The PDK used here is ASAP7 with modified .lib files: the timing, capacitance and power values were changed, while the .lef, .gds and wire RC files are unchanged. All results below are for the modified .lib, and differ from what the original PDK gives.

## config.mk

```make
export PLATFORM = asap7
export DESIGN_NAME = conv_pe_sequencer_flat
export DESIGN_NICKNAME = d
export VERILOG_FILES = /design/src/rtl/conv_pe_sequencer_pkg.sv /design/src/rtl/conv_pe_sequencer_if.sv /design/src/rtl/conv_pe_sequencer_pe_mac.sv /design/src/rtl/conv_pe_sequencer.sv /design/src/flat_wrapper.sv
export SDC_FILE = /design/constraint.sdc
export NUM_CORES = 1
export LEC_CHECK = 0
export BUFFER_PORTS_ARGS = -buffer_cell BUFx2_ASAP7_75t_R
export CAP_MARGIN = 20
export CORE_ASPECT_RATIO = 2
export CORE_MARGIN = 1.2
export CORE_UTILIZATION = 55
export CORNER = TC
export CTS_CLUSTER_DIAMETER = 25
export DETAILED_ROUTE_END_ITERATION = 16
export PLACE_DENSITY_LB_ADDON = 0.12
export SETUP_SLACK_MARGIN = 2.0
export SLEW_MARGIN = 20
export SYNTH_ARGS = -nofsm -noshare
export SYNTH_HDL_FRONTEND = slang
export SYNTH_SLANG_ARGS = --single-unit
export TC_NLDM_LIB_FILES = /design/modified/asap7sc7p5t_AO_RVT_TT_nldm_211120.lib /design/modified/asap7sc7p5t_INVBUF_RVT_TT_nldm_220122.lib /design/modified/asap7sc7p5t_OA_RVT_TT_nldm_211120.lib /design/modified/asap7sc7p5t_SIMPLE_RVT_TT_nldm_211120.lib /design/modified/asap7sc7p5t_SEQ_RVT_TT_nldm_220123.lib
```

## constraint.sdc

```tcl
# times in ps, capacitances in fF
create_clock -name clk -period 650 [get_ports clk]
set_input_delay 65 -clock clk [delete_from_list [all_inputs] [get_ports clk]]
set_output_delay 65 -clock clk [all_outputs]
set_load 2 [all_outputs]
```

## src/rtl/conv_pe_sequencer_pkg.sv

```systemverilog
// Shared constants, FSM encoding and tap addressing for the 4x4 * 3x3 convolution sequencer.
package conv_pe_sequencer_pkg;

    localparam int DATA_W     = 8;
    localparam int N_IN       = 16;
    localparam int N_TAPS     = 9;
    localparam int N_WIN      = 4;
    localparam int WIN_CYCLES = 11;

    typedef enum logic [2:0] {
        ST_IDLE,
        ST_CLEAR,
        ST_FEED,
        ST_STORE,
        ST_DONE
    } state_t;

    // Row-major index of the input pixel read by tap k of window win.
    function automatic logic [3:0] in_index(input logic [1:0] win, input logic [3:0] tap);
        int ky;
        int kx;
        ky = int'(tap) / 3;
        kx = int'(tap) % 3;
        return 4'((int'(win[1]) + ky) * 4 + int'(win[0]) + kx);
    endfunction

endpackage

```

## src/rtl/conv_pe_sequencer_if.sv

```systemverilog
// Control, operand and result bundle between the sequencer and its host.
interface conv_pe_sequencer_if;
    import conv_pe_sequencer_pkg::*;

    logic                       start;
    logic [N_IN*DATA_W-1:0]     in_flat;
    logic [N_TAPS*DATA_W-1:0]   fil_flat;
    logic                       busy;
    logic                       done;
    logic                       result_valid;
    logic [DATA_W-1:0]          c11;
    logic [DATA_W-1:0]          c12;
    logic [DATA_W-1:0]          c21;
    logic [DATA_W-1:0]          c22;
    logic [1:0]                 win_idx;
    logic [3:0]                 tap_idx;

    modport master (
        output start, in_flat, fil_flat,
        input  busy, done, result_valid, c11, c12, c21, c22, win_idx, tap_idx
    );

    modport slave (
        input  start, in_flat, fil_flat,
        output busy, done, result_valid, c11, c12, c21, c22, win_idx, tap_idx
    );

endinterface

```

## src/rtl/conv_pe_sequencer_pe_mac.sv

```systemverilog
// Single multiply-accumulate element; product and sum wrap modulo 2^W.
module pe_mac
    import conv_pe_sequencer_pkg::*;
#(
    parameter int W = DATA_W
) (
    input  logic         clk,
    input  logic         rst,
    input  logic         clr,
    input  logic         en,
    input  logic [W-1:0] a,
    input  logic [W-1:0] b,
    output logic [W-1:0] acc
);

    logic [W-1:0] acc_q, acc_d;
    logic [W-1:0] prod;

    assign prod = a * b;

    always_comb begin
        acc_d = acc_q;
        if (clr) begin
            acc_d = '0;
        end else if (en) begin
            acc_d = acc_q + prod;
        end
    end

    always_ff @(posedge clk or posedge rst) begin
        if (rst) begin
            acc_q <= '0;
        end else begin
            acc_q <= acc_d;
        end
    end

    assign acc = acc_q;

endmodule

```

## src/rtl/conv_pe_sequencer.sv

```systemverilog
// Walks four 3x3 windows over a latched 4x4 tile, feeding one shared MAC per tap
// and storing each window sum into its output register.
module conv_pe_sequencer
    import conv_pe_sequencer_pkg::*;
(
    input  logic               clk,
    input  logic               rst,
    conv_pe_sequencer_if.slave bus
);

    state_t                       state_q, state_d;
    logic [3:0]                   tap_q, tap_d;
    logic [1:0]                   win_q, win_d;
    logic [N_IN*DATA_W-1:0]       in_q, in_d;
    logic [N_TAPS*DATA_W-1:0]     fil_q, fil_d;
    logic [N_WIN-1:0][DATA_W-1:0] c_q, c_d;
    logic                         rv_q, rv_d;

    logic                         pe_en;
    logic                         pe_clr;
    logic [DATA_W-1:0]            pe_a;
    logic [DATA_W-1:0]            pe_b;
    logic [DATA_W-1:0]            pe_acc;

    logic [DATA_W-1:0]            in_pix  [N_IN];
    logic [DATA_W-1:0]            fil_pix [N_TAPS];

    // Flat buses are MSB-first, so element 0 sits at the top of the vector.
    for (genvar gi = 0; gi < N_IN; gi++) begin : g_in_pix
        assign in_pix[gi] = in_q[(N_IN-1-gi)*DATA_W +: DATA_W];
    end

    for (genvar gi = 0; gi < N_TAPS; gi++) begin : g_fil_pix
        assign fil_pix[gi] = fil_q[(N_TAPS-1-gi)*DATA_W +: DATA_W];
    end

    always_ff @(posedge clk or posedge rst) begin
        if (rst) begin
            state_q <= ST_IDLE;
        end else begin
            state_q <= state_d;
        end
    end

    always_comb begin
        state_d = state_q;
        case (state_q)
            ST_IDLE:  if (bus.start) state_d = ST_CLEAR;
            ST_CLEAR: state_d = ST_FEED;
            ST_FEED:  if (tap_q == 4'(N_TAPS-1)) state_d = ST_STORE;
            ST_STORE: state_d = (win_q == 2'(N_WIN-1)) ? ST_DONE : ST_CLEAR;
            ST_DONE:  state_d = ST_IDLE;
            default:  state_d = ST_IDLE;
        endcase
    end

    // Filter is flipped for a true convolution: tap k pairs with filter element 8-k.
    always_comb begin
        pe_en  = (state_q == ST_FEED);
        pe_clr = (state_q == ST_CLEAR);
        pe_a   = '0;
        pe_b   = '0;
        if (pe_en) begin
            pe_a = in_pix[in_index(win_q, tap_q)];
            pe_b = fil_pix[4'(N_TAPS-1) - tap_q];
        end
    end

    always_comb begin
        tap_d = tap_q;
        win_d = win_q;
        in_d  = in_q;
        fil_d = fil_q;
        c_d   = c_q;
        rv_d  = rv_q;
        case (state_q)
            ST_IDLE: begin
                if (bus.start) begin
                    in_d  = bus.in_flat;
                    fil_d = bus.fil_flat;
                    rv_d  = 1'b0;
                    win_d = '0;
                    tap_d = '0;
                end
            end
            ST_CLEAR: tap_d = '0;
            ST_FEED:  tap_d = tap_q + 4'd1;
            ST_STORE: begin
                c_d[win_q] = pe_acc;
                tap_d      = '0;
                if (win_q != 2'(N_WIN-1)) begin
                    win_d = win_q + 2'd1;
                end
            end
            ST_DONE:  rv_d = 1'b1;
            default:  ;
        endcase
    end

    always_ff @(posedge clk or posedge rst) begin
        if (rst) begin
            tap_q <= '0;
            win_q <= '0;
            in_q  <= '0;
            fil_q <= '0;
            c_q   <= '0;
            rv_q  <= 1'b0;
        end else begin
            tap_q <= tap_d;
            win_q <= win_d;
            in_q  <= in_d;
            fil_q <= fil_d;
            c_q   <= c_d;
            rv_q  <= rv_d;
        end
    end

    pe_mac #(.W(DATA_W)) u_pe_mac (
        .clk (clk),
        .rst (rst),
        .clr (pe_clr),
        .en  (pe_en),
        .a   (pe_a),
        .b   (pe_b),
        .acc (pe_acc)
    );

    assign bus.busy         = (state_q != ST_IDLE);
    assign bus.done         = (state_q == ST_DONE);
    assign bus.result_valid = rv_q;
    assign bus.c11          = c_q[0];
    assign bus.c12          = c_q[1];
    assign bus.c21          = c_q[2];
    assign bus.c22          = c_q[3];
    assign bus.win_idx      = win_q;
    assign bus.tap_idx      = (state_q == ST_FEED) ? tap_q : 4'd0;

endmodule

```

## src/flat_wrapper.sv

```systemverilog
// flat-port wrapper written by rule: the top's interface ports become plain ports
module conv_pe_sequencer_flat import conv_pe_sequencer_pkg::*;
  (clk, rst, bus_start, bus_in_flat, bus_fil_flat, bus_busy, bus_done, bus_result_valid, bus_c11, bus_c12, bus_c21, bus_c22, bus_win_idx, bus_tap_idx);
  conv_pe_sequencer_if bus_i ();
  input  logic clk;
  input  logic rst;
  input wire logic [$bits(bus_i.start)-1:0] bus_start;
  input wire logic [$bits(bus_i.in_flat)-1:0] bus_in_flat;
  input wire logic [$bits(bus_i.fil_flat)-1:0] bus_fil_flat;
  output wire logic [$bits(bus_i.busy)-1:0] bus_busy;
  output wire logic [$bits(bus_i.done)-1:0] bus_done;
  output wire logic [$bits(bus_i.result_valid)-1:0] bus_result_valid;
  output wire logic [$bits(bus_i.c11)-1:0] bus_c11;
  output wire logic [$bits(bus_i.c12)-1:0] bus_c12;
  output wire logic [$bits(bus_i.c21)-1:0] bus_c21;
  output wire logic [$bits(bus_i.c22)-1:0] bus_c22;
  output wire logic [$bits(bus_i.win_idx)-1:0] bus_win_idx;
  output wire logic [$bits(bus_i.tap_idx)-1:0] bus_tap_idx;
  assign bus_i.start = bus_start;
  assign bus_i.in_flat = bus_in_flat;
  assign bus_i.fil_flat = bus_fil_flat;
  assign bus_busy = bus_i.busy;
  assign bus_done = bus_i.done;
  assign bus_result_valid = bus_i.result_valid;
  assign bus_c11 = bus_i.c11;
  assign bus_c12 = bus_i.c12;
  assign bus_c21 = bus_i.c21;
  assign bus_c22 = bus_i.c22;
  assign bus_win_idx = bus_i.win_idx;
  assign bus_tap_idx = bus_i.tap_idx;
  conv_pe_sequencer u_core (.clk(clk), .rst(rst), .bus(bus_i));
endmodule
```

## asap7_excerpts/config.mk

```make
# From asap7/config.mk (excerpt)
# The design's config.mk overrides what is set with ?=.
export DONT_USE_CELLS          = *x1p*_ASAP7* *xp*_ASAP7*
export DONT_USE_CELLS          += SDF* ICG*
export IO_PLACER_H             ?= M4
export IO_PLACER_V             ?= M5
export PLACE_DENSITY ?= 0.60
export MIN_ROUTING_LAYER       ?= M2
export MIN_CLK_ROUTING_LAYER   ?= M4
export MAX_ROUTING_LAYER       ?= M7
```

## asap7_excerpts/tech.lef

```lef
# From asap7/lef/asap7_tech_1x_201209.lef (excerpt)
LAYER M1
  TYPE ROUTING ;
  DIRECTION VERTICAL ;
  PITCH 0.036 ;
  WIDTH 0.018 ;
END M1
LAYER M2
  TYPE ROUTING ;
  DIRECTION HORIZONTAL ;
  WIDTH 0.018 ;
  PITCH 0.045 0.036 ;
END M2
LAYER M3
  TYPE ROUTING ;
  DIRECTION VERTICAL ;
  PITCH 0.036 ;
  WIDTH 0.018 ;
END M3
LAYER M4
  TYPE ROUTING ;
  DIRECTION HORIZONTAL ;
  PITCH 0.048 ;
  WIDTH 0.024 ;
END M4
LAYER M5
  TYPE ROUTING ;
  DIRECTION VERTICAL ;
  PITCH 0.048 ;
  WIDTH 0.024 ;
END M5
LAYER M6
  TYPE ROUTING ;
  DIRECTION HORIZONTAL ;
  PITCH 0.064 ;
  WIDTH 0.032 ;
END M6
LAYER M7
  TYPE ROUTING ;
  DIRECTION VERTICAL ;
  PITCH 0.064 ;
  WIDTH 0.032 ;
  TYPE ROUTING ;
  DIRECTION VERTICAL ;
END M7
# From asap7/lef/asap7sc7p5t_28_R_1x_220121a.lef (excerpt)
SITE asap7sc7p5t
  CLASS CORE ;
  SIZE 0.054 BY 0.270 ;
END asap7sc7p5t
```

## asap7_excerpts/setRC.tcl

```tcl
# From asap7/setRC.tcl (excerpt)
# kohm/um and fF/um, for estimates until the routed wires are extracted.
set_layer_rc -layer M2 -resistance 4.62311E-02 -capacitance 1.84542E-01
set_layer_rc -layer M3 -resistance 3.63251E-02 -capacitance 1.53955E-01
set_layer_rc -layer M4 -resistance 2.03083E-02 -capacitance 1.89434E-01
set_layer_rc -layer M5 -resistance 1.93005E-02 -capacitance 1.71593E-01
set_layer_rc -layer M6 -resistance 1.18619E-02 -capacitance 1.76146E-01
set_layer_rc -layer M7 -resistance 1.25311E-02 -capacitance 1.47030E-01
set_wire_rc -signal -resistance 3.23151E-02 -capacitance 1.73323E-01
set_wire_rc -clock -resistance 5.13971E-02 -capacitance 1.44549E-01
```

## asap7_excerpts/modified/cells.lib

```liberty
/* modified .lib: these are not the original PDK's values */
/* An excerpt, not the whole library; the values are the modified ones that the flow read. It holds,
   for a selection of cell families, the type with the most total area after synthesis (run 1). Some
   cells of the worst setup path after layout (run 1) are included. Some of that path's arcs have
   their delay table, with only the index points near the path's slews and loads. Where several
   tables fit an arc's edges, the slowest sets its delay; tables that set no delay on this path are
   left out. Further tables are examples, with their first few index points only. All files have the
   units and conditions of the first. Everything else is left out. */
/* /design/modified/asap7sc7p5t_AO_RVT_TT_nldm_211120.lib (modified) */
library (asap7sc7p5t_AO_RVT_TT_nldm_211120) {
  delay_model : table_lookup;
  capacitive_load_unit (1,ff);
  leakage_power_unit : "1pW";
  time_unit : "1ps";
  voltage_unit : "1V";
  nom_voltage : 0.7;
  lu_table_template (delay_template_7x7_x1) {
    variable_1 : input_net_transition;
    variable_2 : total_output_net_capacitance;
  }
  cell (AO21x1_ASAP7_75t_R) {
    area : 0.08748;
    leakage_power () {
      value : 89.7864;
    }
    pin (Y) {
      direction : output;
      function : "(A1 * A2) + (B)";
      timing () {
        related_pin : "B";
        timing_sense : positive_unate;
        timing_type : combinational;
        when : "(!A1 * A2)";
        cell_fall (delay_template_7x7_x1) {
          index_1 ("10, 20, 40");
          index_2 ("0.72, 1.44, 2.88");
          values ( \
            "15.2203, 17.3258, 20.9576", \
            "16.986, 19.0775, 22.7154", \
            "19.9698, 22.1318, 25.8288" \
          );
        }
      }
    }
    pin (A1) {
      direction : input;
      capacitance : 0.550465;
    }
    pin (A2) {
      direction : input;
      capacitance : 0.56432;
    }
    pin (B) {
      direction : input;
      capacitance : 0.56503;
    }
  }
}
/* /design/modified/asap7sc7p5t_INVBUF_RVT_TT_nldm_220122.lib (modified) */
library (asap7sc7p5t_INVBUF_RVT_TT_nldm_211120) {
  lu_table_template (delay_template_7x7_x1) {
    variable_1 : input_net_transition;
    variable_2 : total_output_net_capacitance;
  }
  cell (BUFx2_ASAP7_75t_R) {
    area : 0.0729;
    leakage_power () {
      value : 64.1202;
    }
    pin (Y) {
      direction : output;
      function : "A";
    }
    pin (A) {
      direction : input;
      capacitance : 0.507565;
    }
  }
  cell (BUFx3_ASAP7_75t_R) {
    area : 0.08748;
    pin (Y) {
      direction : output;
      function : "A";
      timing () {
        related_pin : "A";
        timing_sense : positive_unate;
        timing_type : combinational;
        cell_fall (delay_template_7x7_x1) {
          index_1 ("5, 10, 20, 40");
          index_2 ("2.88, 5.76, 11.52, 23.04, 46.08");
          values ( \
            "10.188, 12.2177, 15.8087, 22.661, 36.1912", \
            "11.1059, 13.1347, 16.7379, 23.5945, 37.1334", \
            "13.0877, 15.1053, 18.6171, 25.4674, 38.9919", \
            "16.5011, 18.5857, 22.2023, 28.988, 42.4895" \
          );
        }
      }
    }
    pin (A) {
      direction : input;
      capacitance : 0.59811;
    }
  }
  cell (INVx1_ASAP7_75t_R) {
    area : 0.04374;
    leakage_power () {
      value : 28.6489;
    }
    pin (Y) {
      direction : output;
      function : "!A";
      timing () {
        related_pin : "A";
        timing_sense : negative_unate;
        timing_type : combinational;
        cell_rise (delay_template_7x7_x1) {
          index_1 ("5, 10");
          index_2 ("0.72, 1.44");
          values ( \
            "5.18036, 7.38094", \
            "6.52452, 8.71193" \
          );
        }
      }
    }
    pin (A) {
      direction : input;
      capacitance : 0.52074;
    }
  }
}
/* /design/modified/asap7sc7p5t_OA_RVT_TT_nldm_211120.lib (modified) */
library (asap7sc7p5t_OA_RVT_TT_nldm_211120) {
  lu_table_template (delay_template_7x7_x1) {
    variable_1 : input_net_transition;
    variable_2 : total_output_net_capacitance;
  }
  power_lut_template (power_template_7x7_x1) {
    variable_1 : input_transition_time;
    variable_2 : total_output_net_capacitance;
  }
  cell (OA211x2_ASAP7_75t_R) {
    area : 0.11664;
    pin (Y) {
      direction : output;
      function : "(A1 * B * C) + (A2 * B * C)";
      timing () {
        related_pin : "B";
        timing_sense : positive_unate;
        timing_type : combinational;
        when : "(A1 * A2 * C)";
        cell_fall (delay_template_7x7_x1) {
          index_1 ("5, 10");
          index_2 ("1.44, 2.88");
          values ( \
            "29.4756, 32.8432", \
            "30.9417, 34.3376" \
          );
        }
      }
    }
    pin (A1) {
      direction : input;
      capacitance : 0.380712;
    }
    pin (A2) {
      direction : input;
      capacitance : 0.403188;
    }
    pin (B) {
      direction : input;
      capacitance : 0.307173;
    }
    pin (C) {
      direction : input;
      capacitance : 0.315474;
    }
  }
  cell (OA21x2_ASAP7_75t_R) {
    area : 0.10206;
    leakage_power () {
      value : 96.0239;
    }
    pin (Y) {
      direction : output;
      function : "(A1 * B) + (A2 * B)";
      internal_power () {
        related_pin : "B";
        when : "(!A1 * A2)";
        rise_power (power_template_7x7_x1) {
          index_1 ("5, 10, 20");
          index_2 ("1.44, 2.88");
          values ( \
            "0.152752, 0.160134", \
            "0.149496, 0.156655", \
            "0.145816, 0.14913" \
          );
        }
      }
    }
    pin (A1) {
      direction : input;
      capacitance : 0.432654;
    }
    pin (A2) {
      direction : input;
      capacitance : 0.456215;
    }
    pin (B) {
      direction : input;
      capacitance : 0.44667;
    }
  }
}
/* /design/modified/asap7sc7p5t_SIMPLE_RVT_TT_nldm_211120.lib (modified) */
library (asap7sc7p5t_SIMPLE_RVT_TT_nldm_211120) {
  lu_table_template (delay_template_7x7_x1) {
    variable_1 : input_net_transition;
    variable_2 : total_output_net_capacitance;
  }
  power_lut_template (power_template_7x7_x1) {
    variable_1 : input_transition_time;
    variable_2 : total_output_net_capacitance;
  }
  cell (AND2x2_ASAP7_75t_R) {
    area : 0.08748;
    leakage_power () {
      value : 62.9101;
    }
    pin (Y) {
      direction : output;
      function : "(A * B)";
    }
    pin (A) {
      direction : input;
      capacitance : 0.454326;
    }
    pin (B) {
      direction : input;
      capacitance : 0.494743;
    }
  }
  cell (AND2x4_ASAP7_75t_R) {
    area : 0.1458;
    pin (Y) {
      direction : output;
      function : "(A * B)";
      timing () {
        related_pin : "A";
        timing_sense : positive_unate;
        timing_type : combinational;
        cell_fall (delay_template_7x7_x1) {
          index_1 ("40, 80");
          index_2 ("5.76, 11.52");
          values ( \
            "19.3473, 22.3434", \
            "24.861, 27.9684" \
          );
        }
      }
    }
    pin (A) {
      direction : input;
      capacitance : 0.961451;
    }
    pin (B) {
      direction : input;
      capacitance : 0.927232;
    }
  }
  cell (FAx1_ASAP7_75t_R) {
    area : 0.20412;
    leakage_power () {
      value : 150.654;
    }
    pin (CON) {
      direction : output;
      function : "(!A * !B) + (!A * !CI) + (!B * !CI)";
      timing () {
        related_pin : "CI";
        timing_sense : negative_unate;
        timing_type : combinational;
        when : "(!A * B)";
        cell_rise (delay_template_7x7_x1) {
          index_1 ("20, 40");
          index_2 ("0.72, 1.44");
          values ( \
            "13.6233, 17.0999", \
            "17.3948, 20.9945" \
          );
        }
      }
    }
    pin (SN) {
      direction : output;
      function : "(A * B * !CI) + (A * !B * CI) + (!A * B * CI) + (!A * !B * !CI)";
    }
    pin (A) {
      direction : input;
      capacitance : 1.75388;
    }
    pin (B) {
      direction : input;
      capacitance : 1.91684;
    }
    pin (CI) {
      direction : input;
      capacitance : 1.43468;
    }
  }
  cell (NAND2x1_ASAP7_75t_R) {
    area : 0.08748;
    leakage_power () {
      value : 53.8289;
    }
    pin (Y) {
      direction : output;
      function : "(!A) + (!B)";
      timing () {
        related_pin : "A";
        timing_sense : negative_unate;
        timing_type : combinational;
        cell_rise (delay_template_7x7_x1) {
          index_1 ("5, 10, 20, 40");
          index_2 ("0.72, 1.44, 2.88");
          values ( \
            "10.7922, 13.875, 19.8877", \
            "12.5762, 15.7602, 21.7528", \
            "16.3807, 19.5047, 25.5716", \
            "22.1848, 26.3331, 33.431" \
          );
        }
      }
      internal_power () {
        related_pin : "B";
        rise_power (power_template_7x7_x1) {
          index_1 ("5, 10");
          index_2 ("0.72, 1.44, 2.88");
          values ( \
            "0.162872, 0.169351, 0.174598", \
            "0.156464, 0.16154, 0.167412" \
          );
        }
      }
    }
    pin (A) {
      direction : input;
      capacitance : 0.841656;
    }
    pin (B) {
      direction : input;
      capacitance : 0.841781;
    }
  }
  cell (NOR2x1_ASAP7_75t_R) {
    area : 0.08748;
    leakage_power () {
      value : 33.6457;
    }
    pin (Y) {
      direction : output;
      function : "(!A * !B)";
      timing () {
        related_pin : "A";
        timing_sense : negative_unate;
        timing_type : combinational;
        cell_rise (delay_template_7x7_x1) {
          index_1 ("5, 10");
          index_2 ("0.72, 1.44, 2.88");
          values ( \
            "5.98252, 7.79102, 11.3538", \
            "6.95173, 8.77451, 12.3558" \
          );
        }
      }
    }
    pin (A) {
      direction : input;
      capacitance : 0.86117;
    }
    pin (B) {
      direction : input;
      capacitance : 0.874775;
    }
  }
  cell (OR2x2_ASAP7_75t_R) {
    area : 0.08748;
    leakage_power () {
      value : 109.636;
    }
    pin (Y) {
      direction : output;
      function : "(A) + (B)";
    }
    pin (A) {
      direction : input;
      capacitance : 0.430709;
    }
    pin (B) {
      direction : input;
      capacitance : 0.442649;
    }
  }
  cell (OR3x1_ASAP7_75t_R) {
    area : 0.08748;
    pin (Y) {
      direction : output;
      function : "(A) + (B) + (C)";
      timing () {
        related_pin : "B";
        timing_sense : positive_unate;
        timing_type : combinational;
        cell_fall (delay_template_7x7_x1) {
          index_1 ("5, 10, 20");
          index_2 ("0.72, 1.44, 2.88, 5.76, 11.52");
          values ( \
            "17.8296, 20.169, 24.0156, 30.7072, 43.1226", \
            "18.5709, 20.9015, 24.7611, 31.4515, 43.8788", \
            "20.128, 22.4596, 26.3169, 33.0084, 45.445" \
          );
        }
      }
    }
    pin (A) {
      direction : input;
      capacitance : 0.502783;
    }
    pin (B) {
      direction : input;
      capacitance : 0.470103;
    }
    pin (C) {
      direction : input;
      capacitance : 0.470346;
    }
  }
  cell (TIEHIx1_ASAP7_75t_R) {
    area : 0.04374;
    leakage_power () {
      value : 0.385807;
    }
    pin (H) {
      direction : output;
      function : "1";
    }
  }
  cell (XNOR2x2_ASAP7_75t_R) {
    area : 0.16038;
    leakage_power () {
      value : 163.211;
    }
    pin (Y) {
      direction : output;
      function : "(A * B) + (!A * !B)";
      timing () {
        related_pin : "A";
        timing_sense : negative_unate;
        timing_type : combinational;
        when : "!B";
        cell_rise (delay_template_7x7_x1) {
          index_1 ("5, 10");
          index_2 ("1.44, 2.88, 5.76");
          values ( \
            "17.0709, 19.0285, 22.5702", \
            "17.8628, 19.8153, 23.3675" \
          );
        }
      }
    }
    pin (A) {
      direction : input;
      capacitance : 0.84621;
    }
    pin (B) {
      direction : input;
      capacitance : 0.818103;
    }
  }
}
/* /design/modified/asap7sc7p5t_SEQ_RVT_TT_nldm_220123.lib (modified) */
library (asap7sc7p5t_SEQ_RVT_TT_nldm_220123) {
  lu_table_template (delay_template_7x7) {
    variable_1 : input_net_transition;
    variable_2 : total_output_net_capacitance;
  }
  power_lut_template (passive_power_template_7x1) {
    variable_1 : input_transition_time;
  }
  cell (DFFASRHQNx1_ASAP7_75t_R) {
    area : 0.37908;
    leakage_power () {
      value : 158.705;
    }
    pin (QN) {
      direction : output;
      function : "IQN";
      timing () {
        related_pin : "CLK";
        timing_sense : non_unate;
        timing_type : rising_edge;
        cell_fall (delay_template_7x7) {
          index_1 ("5, 10");
          index_2 ("0.72, 1.44");
          values ( \
            "45.5152, 50.5757", \
            "47.0042, 52.0764" \
          );
        }
      }
    }
    pin (CLK) {
      direction : input;
      capacitance : 0.337916;
      internal_power () {
        when : "(!D * !RESETN * !SETN * !QN)";
        rise_power (passive_power_template_7x1) {
          index_1 ("5, 10");
          values ( \
            "0.18424, 0.182235" \
          );
        }
      }
    }
    pin (D) {
      direction : input;
      capacitance : 0.410026;
    }
    pin (RESETN) {
      direction : input;
      capacitance : 0.540047;
    }
    pin (SETN) {
      direction : input;
      capacitance : 0.787999;
    }
    ff (IQN,IQNN) {
      clear : "!SETN";
      clocked_on : "CLK";
      next_state : "!D";
      preset : "!RESETN";
    }
  }
}
```

Results with the modified .lib:
==> Use of the excerpt's cells after synthesis (run 1) <==
{ "synth_cells_by_type": {"columns": ["cell_type", "count", "area_um2"], "rows": [
  ["DFFASRHQNx1", 250, 94.770],
  ["OA21x2", 245, 25.005],
  ["NAND2x1", 248, 21.695],
  ["BUFx2", 112, 8.165],
  ["AO21x1", 83, 7.261],
  ["AND2x2", 57, 4.986],
  ["XNOR2x2", 28, 4.491],
  ["INVx1", 91, 3.980],
  ["OR2x2", 42, 3.674],
  ["FAx1", 14, 2.858],
  ["OA211x2", 19, 2.216],
  ["OR3x1", 25, 2.187],
  ["NOR2x1", 14, 1.225],
  ["BUFx3", 7, 0.612],
  ["AND2x4", 1, 0.146],
  ["TIEHIx1", 1, 0.044],
  ["types not in the excerpt (32)", 300, 40.664],
  ["all cells", 1537, 223.978]
]} }

==> Cell delays on the worst setup path of the routed design (run 1) <==
Extracted parasitics: loads include the wires, and delays are computed at the effective capacitance, not at the whole load.
{ "layout_path_start": {"path_kind": "flip-flop to flip-flop", "launch_clock_arrival_ps": 42.4} }
{ "layout_path_arcs": {"columns": ["cell_type", "pins", "edge_in_out", "wire_delay_in_ps", "input_transition_ps", "load_fF", "arc_delay_ps"], "rows": [
  ["DFFASRHQNx1", "CLK -> QN", "rise -> fall", 0.0, 9.4, 1.30, 50.9],
  ["BUFx3", "A -> Y", "fall -> fall", 0.1, 22.8, 26.10, 19.1],
  ["AND2x4", "A -> Y", "fall -> fall", 16.3, 61.5, 11.50, 24.0],
  ["AND4x1", "D -> Y", "fall -> fall", 1.1, 16.1, 7.37, 22.5],
  ["AO21x1", "B -> Y", "fall -> fall", 2.5, 33.1, 0.62, 18.6],
  ["BUFx3", "A -> Y", "fall -> fall", 0.0, 6.6, 9.45, 13.9],
  ["OR3x1", "B -> Y", "fall -> fall", 0.3, 15.5, 0.76, 19.5],
  ["BUFx3", "A -> Y", "fall -> fall", 0.1, 8.1, 22.44, 18.9],
  ["AO211x2", "A2 -> Y", "fall -> fall", 4.7, 36.8, 0.39, 19.2],
  ["OA211x2", "B -> Y", "fall -> fall", 0.0, 5.2, 1.16, 28.9],
  ["OR3x1", "B -> Y", "fall -> fall", 0.1, 12.0, 3.15, 25.4],
  ["NAND2x1", "A -> Y", "fall -> rise", 0.7, 19.3, 2.07, 21.8],
  ["[... 3 more ...]", null, null, null, null, null, null],
  ["XNOR2x2", "A -> Y", "rise -> fall", 0.1, 10.3, 2.08, 21.8],
  ["FAx1", "B -> SN", "fall -> fall", 0.2, 8.6, 1.50, 31.1],
  ["FAx1", "CI -> CON", "fall -> rise", 0.1, 29.0, 1.04, 16.9],
  ["XNOR2x2", "B -> Y", "rise -> fall", 0.1, 24.3, 1.24, 22.7],
  ["XNOR2x2", "A -> Y", "fall -> rise", 0.2, 6.7, 0.94, 16.6],
  ["XNOR2x2", "B -> Y", "rise -> fall", 0.1, 6.0, 0.90, 19.5],
  ["XNOR2x2", "A -> Y", "fall -> fall", 0.1, 6.4, 0.95, 15.3],
  ["XNOR2x2", "A -> Y", "fall -> rise", 0.1, 6.0, 0.88, 16.5],
  ["XNOR2x2", "B -> Y", "rise -> fall", 0.1, 5.9, 1.75, 20.7],
  ["OA21x2", "B -> Y", "fall -> fall", 0.1, 7.8, 1.42, 15.0],
  ["OR4x1", "B -> Y", "fall -> fall", 0.1, 9.4, 2.27, 27.9],
  ["NAND3x2", "A -> Y", "fall -> rise", 0.1, 17.5, 0.56, 12.7]
]} }
{ "layout_capture": {"arrival_time_ps": 640.3, "required_time_ps": 675.5, "slack_ps": 35.1} }

Results with the modified .lib:
==> flow_summary.json, run 1 <==
{
  "drive_gt1_share_pct": 39.1,
  "yosys-top-cells-area": "DFFASRHQNx1 42%, OA21x2 11%, NAND2x1 9.7%, BUFx2 3.6%, AO21x1 3.2%",
  "syn_inst": 1537,
  "post_cts_resized": 0,
  "hold_violations": 0,
  "fin_skew_ps": 5.14,
  "drt-m2-wl_um": 1820,
  "fillers": 2268,
  "wl_m4_um": 526,
  "wl_per_cell_um": 2.64,
  "detailed_place_hpwl_um": 4460,
  "antenna_cells": 0,
  "maxSlewHeadroom_pct": 39.9,
  "clkSinkCount": 250,
  "cts_setup_buffers": 0,
  "synth.distinct_cells": 48,
  "syn_area_um2": 224,
  "io_buffers": 243,
  "start_util_pct": 55.6,
  "die_area_um2": 516,
  "die_h_um": 30.9,
  "cts_buffers": 13,
  "rrSetupSlack_ps": 35,
  "end_kind": "flop",
  "ios": 244,
  "finalWorstSetupSlack_ps": 35.1,
  "hold_path.class": "in -> async",
  "critPathKind": "reg -> reg",
  "critPathMaxFanout": 33,
  "ys_seq_area_share_pct": 42.3,
  "die_w_um": 16.7,
  "drv_slew": 0,
  "drv_cap": 0,
  "path_common_cell": "XNOR2x2",
  "grt_pass1_wl_um": 8530,
  "wl_m3_um": 3160,
  "gp_congestion": 0.595,
  "min_period_over_period_pct": 94.6,
  "detail_route.vias_per_cell": 7.59,
  "setup-tns-final_ps": 0,
  "drc": 0,
  "synth_common_cells": "250 x DFFASRHQNx1, 248 x NAND2x1, 245 x OA21x2, 112 x BUFx2, 91 x INVx1",
  "synth_top_area_cell": "DFFASRHQNx1",
  "antenna_left": 0,
  "crit_slowest_cell": "DFFASRHQNx1",
  "worst_pin_slew_ps": 192,
  "cts.clk_slew.worst_paths_ps": 9,
  "worstSetupStartpointType": "flop",
  "synth-seq-cells": 250,
  "vias": 16500,
  "rows": 105,
  "clock_path_buffers": 3,
  "crit_required_ps": 675,
  "overflow": 0,
  "grt_max_degree": 133,
  "drt-initial-drc-count": 541,
  "clk_root_buffer_cell": "BUFx8",
  "power_density_mw_per_mm2": 10300,
  "routed_wl_um": 5720,
  "clkLatencyLatePin_ps": 45,
  "p_leak_nw": 101,
  "async_reset_ff_share_pct": 100,
  "period_minus_slack_ps": 615,
  "post-place-ws_ps": 47.5,
  "track_usage_pct": 13.0,
  "syn_to_final_growth_pct": 15.0,
  "cts_tree": "done",
  "topRoutingLayerUsed": "M5",
  "core_um2": 403,
  "drt_pre_antenna_iters": 4,
  "yosysWarnings": 1,
  "synth_top_flop_cell": "DFFASRHQNx1",
  "setup_violations": 0,
  "grt_setup_unrepaired": "no",
  "first_global_vias": 15000,
  "synth_top_area_share_pct": 42.3,
  "ir_drop_mv": 4.75,
  "power_w": 0.00266,
  "syn_avg_cell_area_um2": 0.146,
  "fmax_mhz": 1630,
  "h-tree-depth": 1,
  "crit_arrival_ps": 640,
  "outcome": "finished clean",
  "synth_most_common_cell": "DFFASRHQNx1",
  "max_stage_delay_ps": 51,
  "nets": 2173,
  "cts_hold_buf": 0
}
## path summary, 6_finish.rpt
| check | startpoint | endpoint | depth (start not counted) |
|---|---|---|---|
| max | u_core.tap_q[0] | u_core.u_pe_mac.acc[7] | 26 |
| min | rst | u_core.fil_pix[46] | 2 |
| max reg2reg | u_core.tap_q[0] | u_core.u_pe_mac.acc[7] | 26 |
| min reg2reg | u_core.bus.c12[0] | u_core.bus.c12[0] | 1 |
| max in group asynchronous | rst | u_core.in_pix[69] | 4 |
| min in group clk | bus_in_flat[121] | u_core.in_pix[121] | 2 |
## logic make-up after synthesis
family                     after synthesis  share of synthesized area (%)
AOI/OAI and AO/OA                      510                           26.8
xor gates and xnor gates                42                           3.02
adders and majority gates               22                           1.74
buffers and inverters                  216                           5.94
DFF                                    250                           42.3
other                                    1                         0.0195
and+or+nand+nor                        496                           20.1
## per-stage QoR
step | hold WS, ps | instance area [um^2] | std cells | util [%]
6_report | 28.5 | 258 | 2171 | 64.0
3_3_place_gp | 46.2 | 253 | 2150 | 62.7
4_1_cts | 34.9 | 257 | 2170 | 63.9
5_1_grt | 29.1 | 258 | 2171 | 64.0
2_1_floorplan | 44.9 | 235 | 1786 | -
3_5_place_dp | 46.5 | 253 | 2150 | 62.7
## cell usage in the layout (no fill, tap or decap), types with 17 or more instances in the layout
cell	netlist	routed
NAND2x1	248	248
AND3x1	29	29
BUFx2	112	244
TIEHIx1	1	250
AO32x1	17	17
INVx1	91	90
AOI21x1	17	17
DFFASRHQNx1	250	250
OR4x1	23	23
OA211x2	19	19
XNOR2x2	28	28
AND4x1	47	47
AND2x2	57	57
OR2x2	42	42
OR3x1	25	25
BUFx3	7	30
OA21x2	245	245
AO21x1	83	83
AO221x1	28	28
## worst max-delay path, delay by kind of cell (launching register included)
kind                     cells  cell delay (ps)
AND/OR/NAND/NOR              8              169
flip-flops                   1               51
XOR/XNOR                     7              133
adder cells (fa/ha/maj)      3               70
buffers and inverters        4               66
AO/OA/AOI/OAI                4               82
## layer usage
layer / up-vias / track usage [%]
M6: 0 / 0
M3: 1183 / 30.0
M7: - / 0
M5: 0 / 3.13
M4: 153 / 2.52
M1: 5917 / -
M2: 9227 / 27.0
## area by class of cell
type | count | area, um^2 | area share, %
clock inverters | 4 | 0.510 | 0.198
inverters | 94 | 4.18 | 1.62
multi-input cells | 1070 | 116 | 45.0
tie cells | 250 | 10.9 | 4.25
clock buffers | 16 | 4.04 | 1.57
flip-flops and latches | 250 | 94.8 | 36.8
well taps | 210 | 6.12 | 2.38
repair buffers | 277 | 21.1 | 8.19
## report_power, final
part | internal (W) | switching [W] | leakage, nW
Combinational | 0.000806 | 0.000928 | 72.3
Sequential | 0.000551 | 0.000179 | 25.7
Clock | 0.0000755 | 0.000124 | 3.10
Total | 0.00143 | 0.00123 | 101
## flip-flops by register name (all words and copies together) (netlist names)
name and count:
u_core.bus.c11 8, u_core.bus.c12 8, u_core.bus.c21 8, u_core.bus.c22 8, u_core.bus.result_valid 1, u_core.bus.win_idx 2
u_core.fil_pix 72, u_core.in_pix 128, u_core.state_q 3, u_core.tap_q 4, u_core.u_pe_mac.acc 8
No activity file was read; power rests on OpenSTA's default activity.
==> inputs of run 2 (changes only) <==
clock period = 623 ps   (was 650 ps; I/O delays follow)
Results with the modified .lib:
==> run 2 against run 1 <==
- global-route usage is essentially flat
- cell count grew 0.51%
- register-to-register slack got worse by 14 ps
- combinational power rose by 5%
- final area increased by 0.44%
- sequential share of layout area down 0.16 points
- clock skew fell by 0.24 ps
- via count down 0.35%
- total power grew 4.9%
- setup slack worse by 14 ps
- critical endpoint unchanged
==> flow_summary.json, run 2 (synthesis gave the netlist of run 1 again) <==
{
  "outcome": "finished clean",
  "r2r_start": "u_core.tap_q[0]",
  "nets": 2183,
  "hold-worst-slack_ps": 31.8,
  "overflow": 0,
  "hold_depth": 2,
  "drt-initial-drc-count": 502,
  "hp-start": "bus_in_flat[76]",
  "maxSlewHeadroom_pct": 51.7,
  "p_leak_nw": 102,
  "r2r_cells": 25,
  "ir_drop_mv": 5.15,
  "cts.clk_slew.worst_paths_ps": 15,
  "power_density_mw_per_mm2": 10800,
  "start_util_pct": 55.6,
  "routed_wl_um": 5720,
  "crit_required_ps": 649,
  "antenna_left": 0,
  "drv_slew": 0,
  "hold_path_end": "u_core.in_pix[76]",
  "clkSinkCount": 250,
  "rows": 105,
  "crit_arrival_ps": 628,
  "grt_max_degree": 112,
  "power_frac_clock_pct": 7.5,
  "fmax_mhz": 1660,
  "grt_setup_unrepaired": "no",
  "ios": 244,
  "cts_setup_buffers": 0,
  "clock_path_buffers": 3,
  "p_int_w": 0.00150,
  "end_kind": "flop",
  "core_um2": 403,
  "cts_hold_buf": 0,
  "comb_power_share_pct": 65.2,
  "path_common_cell": "XNOR2x2",
  "r2r-end": "u_core.u_pe_mac.acc[7]",
  "syn_to_final_growth_pct": 15.5,
  "clkLatencyLatePin_ps": 44,
  "largest_reg_flops": 128,
  "die_area_um2": 516,
  "setup-tns-final_ps": 0,
  "drc": 0,
  "max_stage_delay_ps": 51,
  "p_seq_share_pct": 27.2,
  "rrSetupSlack_ps": 21,
  "setup_violations": 0,
  "first_global_vias": 15000,
  "vias": 16400,
  "final_cell_mix": "250 x DFFASRHQNx1, 250 x TIEHIx1, 248 x NAND2x1",
  "final-seq-area_um2": 94.8,
  "wl_per_cell_um": 2.62,
  "critical_path.top_delay_family": "simple AND/OR/NAND/NOR gates",
  "worstSetupStartpointType": "flop",
  "antenna_cells": 0,
  "h-tree-depth": 1,
  "min_period_over_period_pct": 96.6,
  "drive_gt1_share_pct": 39.4,
  "post_cts_resized": 0,
  "gp_congestion": 0.624,
  "multi_input_comb_area_um2": 116,
  "period_minus_slack_ps": 602,
  "switchingPower_w": 0.00129,
  "die_h_um": 30.9,
  "critPathMaxFanout": 33,
  "fin_skew_ps": 4.90,
  "drv_cap": 0,
  "grt_pass1_wl_um": 8530,
  "detailed_place_hpwl_um": 4490,
  "worst_pin_slew_ps": 155,
  "track_usage_pct": 13.0,
  "clk_root_buffer_cell": "BUFx8",
  "swShare_pct": 46.2,
  "detail_route.vias_per_cell": 7.53,
  "critPathKind": "reg -> reg",
  "cts_tree": "done",
  "hold_violations": 0,
  "hold_path.class": "in -> reg",
  "cts_buffers": 13,
  "io_buffers": 243,
  "fillers": 2202,
  "path_buf_inv": 3,
  "drt_pre_antenna_iters": 6,
  "die_w_um": 16.7,
  "crit_slowest_cell": "DFFASRHQNx1"
}
run 2: cell count changes in the layout (fill, tap and decap cells not counted), sizes merged:
cell     delta
BUF         +9
INV         +3
CKINVDC     -1
run 2: metal layers:
| metal | part of all wire (%) | wire [um] | track usage (%) |
|---|---|---|---|
| M5 | 4.4 | 252 | 3.83 |
| M6 | 0 | 0 | 0 |
| M3 | 54 | 3100 | 29.3 |
| M4 | 8.9 | 511 | 2.49 |
| M7 | 0 | 0 | 0 |
| M2 | 33 | 1860 | 27.1 |
run 2: worst max-delay path by stage:
| stage | endpoint | start | depth (start not counted) | slack, ps |
|---|---|---|---|---|
| after floorplan | u_core.u_pe_mac.acc[7] | u_core.tap_q[1] | 25 | 38 |
| after global placement | u_core.u_pe_mac.acc[7] | u_core.tap_q[1] | 24 | 41 |
| after detailed placement | u_core.u_pe_mac.acc[7] | u_core.tap_q[0] | 25 | 29 |
| after CTS | u_core.u_pe_mac.acc[7] | u_core.tap_q[0] | 25 | 28 |
| after global routing | u_core.u_pe_mac.acc[7] | u_core.tap_q[0] | 22 | 14 |
| final | u_core.u_pe_mac.acc[7] | u_core.tap_q[0] | 25 | 21 |
run 2: area by class of cell:
cell class	count	share of cell area [%]
clock inverters	6	0.186
tie cells	250	4.23
clock buffers	15	1.53
multi-input cells	1070	44.8
inverters	94	1.62
flip-flops and latches	250	36.6
repair buffers	287	8.63
well taps	210	2.37
run 2: through the flow:
stage	utilization (%)	worst slack (ps)	power (W)	cell area, um^2	std cells
floorplan	-	38.3	0.00227	235	1786
global placement	63.0	41.1	0.00254	254	2160
detailed placement	63.0	29.4	0.00256	254	2160
CTS	64.1	27.5	0.00278	258	2181
global route	64.2	13.5	0.00290	259	2182
finish	64.2	21.4	0.00279	259	2182
run 2: worst reg2reg max path: stages (launching register included):
cell	delay, ps
DFFASRHQNx1	51
BUFx3	21
AND2x4	33
AND4x1	22
AO21x1	20
OR3x1	27
BUFx3	20
AO21x1	20
OA211x2	26
OR3x1	24
NAND2x1	22
AND2x2	16
FAx1	24
BUFx3	14
XNOR2x2	23
FAx1	34
FAx1	18
XNOR2x2	23
XNOR2x2	17
XNOR2x2	20
XNOR2x2	16
XNOR2x2	17
XNOR2x2	21
OA21x2	15
OR4x1	28
NAND3x2	13
run 2: power groups by stage:
stage,Combinational [W],Sequential [W],Clock (W)
after floorplan,0.00157,0.000699,0
after global placement,0.00178,0.000762,0
after detailed placement,0.00180,0.000759,0
after CTS,0.00181,0.000759,0.000214
after global routing,0.00190,0.000769,0.000225
final,0.00182,0.000760,0.000210
==> inputs of run 3 (changes only) <==
BUFFER_PORTS_ARGS = -buffer_cell BUFx4_ASAP7_75t_R   (was -buffer_cell BUFx2_ASAP7_75t_R)
CELL_PAD_IN_SITES_DETAIL_PLACEMENT = 1   (was not set)
CELL_PAD_IN_SITES_GLOBAL_PLACEMENT = 1   (was not set)
CORE_UTILIZATION = 47   (was 55)
Results with the modified .lib:
==> run 3 against run 2 <==
- count of clock-buffer cells in the layout unchanged
- register-to-register slack better by 4 ps
- fmax up 0.67%
==> flow_summary.json, run 3 (synthesis gave the netlist of run 1 again) <==
{
  "overflow": 0,
  "largest_reg_flops": 128,
  "clkSinkCount": 250,
  "vias": 16400,
  "setup-tns-final_ps": 0,
  "worst_pin_slew_ps": 230,
  "worstSetupStartpointType": "flop",
  "start_util_pct": 47.7,
  "drive_gt1_share_pct": 39.3,
  "track_usage_pct": 12.3,
  "cts_tree": "done",
  "wl_per_cell_um": 2.84,
  "fin_skew_ps": 4.84,
  "hold_violations": 0,
  "critPathMaxFanout": 38,
  "outcome": "finished clean",
  "end_kind": "flop",
  "drv_cap": 0,
  "setup_violations": 0,
  "period_minus_slack_ps": 598,
  "rows": 113,
  "syn_to_final_growth_pct": 18.9,
  "crit_arrival_ps": 624,
  "h-tree-depth": 1,
  "clk_root_buffer_cell": "BUFx8",
  "io_buffers": 243,
  "clkLatencyLatePin_ps": 43,
  "clock_path_buffers": 3,
  "hold_path.class": "in -> async",
  "routed_wl_um": 6240,
  "drt-initial-drc-count": 396,
  "nets": 2180,
  "core_um2": 470,
  "cts_buffers": 13,
  "grt_pass1_wl_um": 9220,
  "antenna_cells": 0,
  "drc": 0,
  "maxSlewHeadroom_pct": 28.0,
  "antenna_left": 0,
  "detail_route.vias_per_cell": 7.49,
  "grt_setup_unrepaired": "no",
  "drt_pre_antenna_iters": 4,
  "detailed_place_hpwl_um": 4860,
  "p_leak_nw": 108,
  "gp_congestion": 0.575,
  "die_h_um": 33.3,
  "cts.clk_slew.worst_paths_ps": 11,
  "grt_max_degree": 175,
  "first_global_vias": 15600,
  "ir_drop_mv": 4.98,
  "crit_required_ps": 649,
  "fmax_mhz": 1670,
  "die_area_um2": 593,
  "final_cell_mix": "250 x DFFASRHQNx1, 250 x TIEHIx1, 248 x NAND2x1",
  "placed_area_um2": 261,
  "ios": 244,
  "drv_slew": 0,
  "die_w_um": 17.8,
  "fin_area_um2": 266,
  "min_period_over_period_pct": 95.9,
  "power_density_mw_per_mm2": 10700,
  "critPathKind": "reg -> reg",
  "post_cts_resized": 0
}
==> run 3: repair_timing <==
action	in CTS	in global routing
setup endpoints to repair	0	1
hold buffers	0	0
setup buffers	0	1
==> run 3: worst paths after layout <==
kind                                    from                endpoint  slack [ps]  cells past startpoint
setup / recovery             u_core.tap_q[2]  u_core.u_pe_mac.acc[7]          25                     23
hold / removal                           rst       u_core.in_pix[77]          30                      3
setup reg to reg             u_core.tap_q[2]  u_core.u_pe_mac.acc[7]          25                     23
hold reg to reg            u_core.bus.c12[7]       u_core.bus.c12[7]          47                      1
max in group asynchronous                rst         u_core.tap_q[1]         480                      4
min in group clk             bus_fil_flat[6]       u_core.fil_pix[6]          36                      2
==> run 3: power by group <==
| part | internal [W] | switching (W) | leakage (nW) |
|---|---|---|---|
| Combinational | 0.000873 | 0.000998 | 79.5 |
| Clock | 0.0000780 | 0.000135 | 3.13 |
| Sequential | 0.000575 | 0.000188 | 25.7 |
==> run 3: critical path, stage by stage, from the launching register on <==
cell	delay, ps
DFFASRHQNx1	56
BUFx6f	15
XNOR2x2	30
AO221x1	20
OA31x2	34
BUFx3	27
AND4x1	21
OA31x2	21
AO32x1	24
NAND2x1	16
NAND2x1	22
FAx1	18
FAx1	34
FAx1	37
FAx1	17
XNOR2x2	22
XNOR2x2	16
XNOR2x2	19
XNOR2x2	15
XNOR2x2	16
XNOR2x2	21
OA21x2	15
OR4x1	28
NAND3x2	13
==> run 3: metrics by stage <==
stage	hold WS, ps	instances	power (W)	setup WS, ps	utilization, %
floorplan	44.9	1786	0.00227	38.3	-
global placement	46.6	2171	0.00257	32.2	55.5
detailed placement	47.9	2171	0.00261	21.1	55.5
CTS	33.5	2192	0.00283	24.2	56.5
global route	28.6	2195	0.00295	13.2	56.7
finish	30.3	2195	0.00285	25.4	56.7
==> run 3: per-layer routing <==
metal  routed length, um  global-route usage [%]
M7                     0                       0
M2                  2060                    25.3
M6                     0                       0
M5                   293                    3.97
M4                   502                    2.49
M3                  3390                    27.8
==> run 3: layout make-up <==
cell class,instances,area (um^2)
clock inverter,6,0.671
sequential,250,94.8
tie,250,10.9
fill,3219,203
tap,226,6.59
inverter,94,4.18
timing repair buffer,284,29.4
multi-input combinational,1070,116
clock buffer,15,3.92
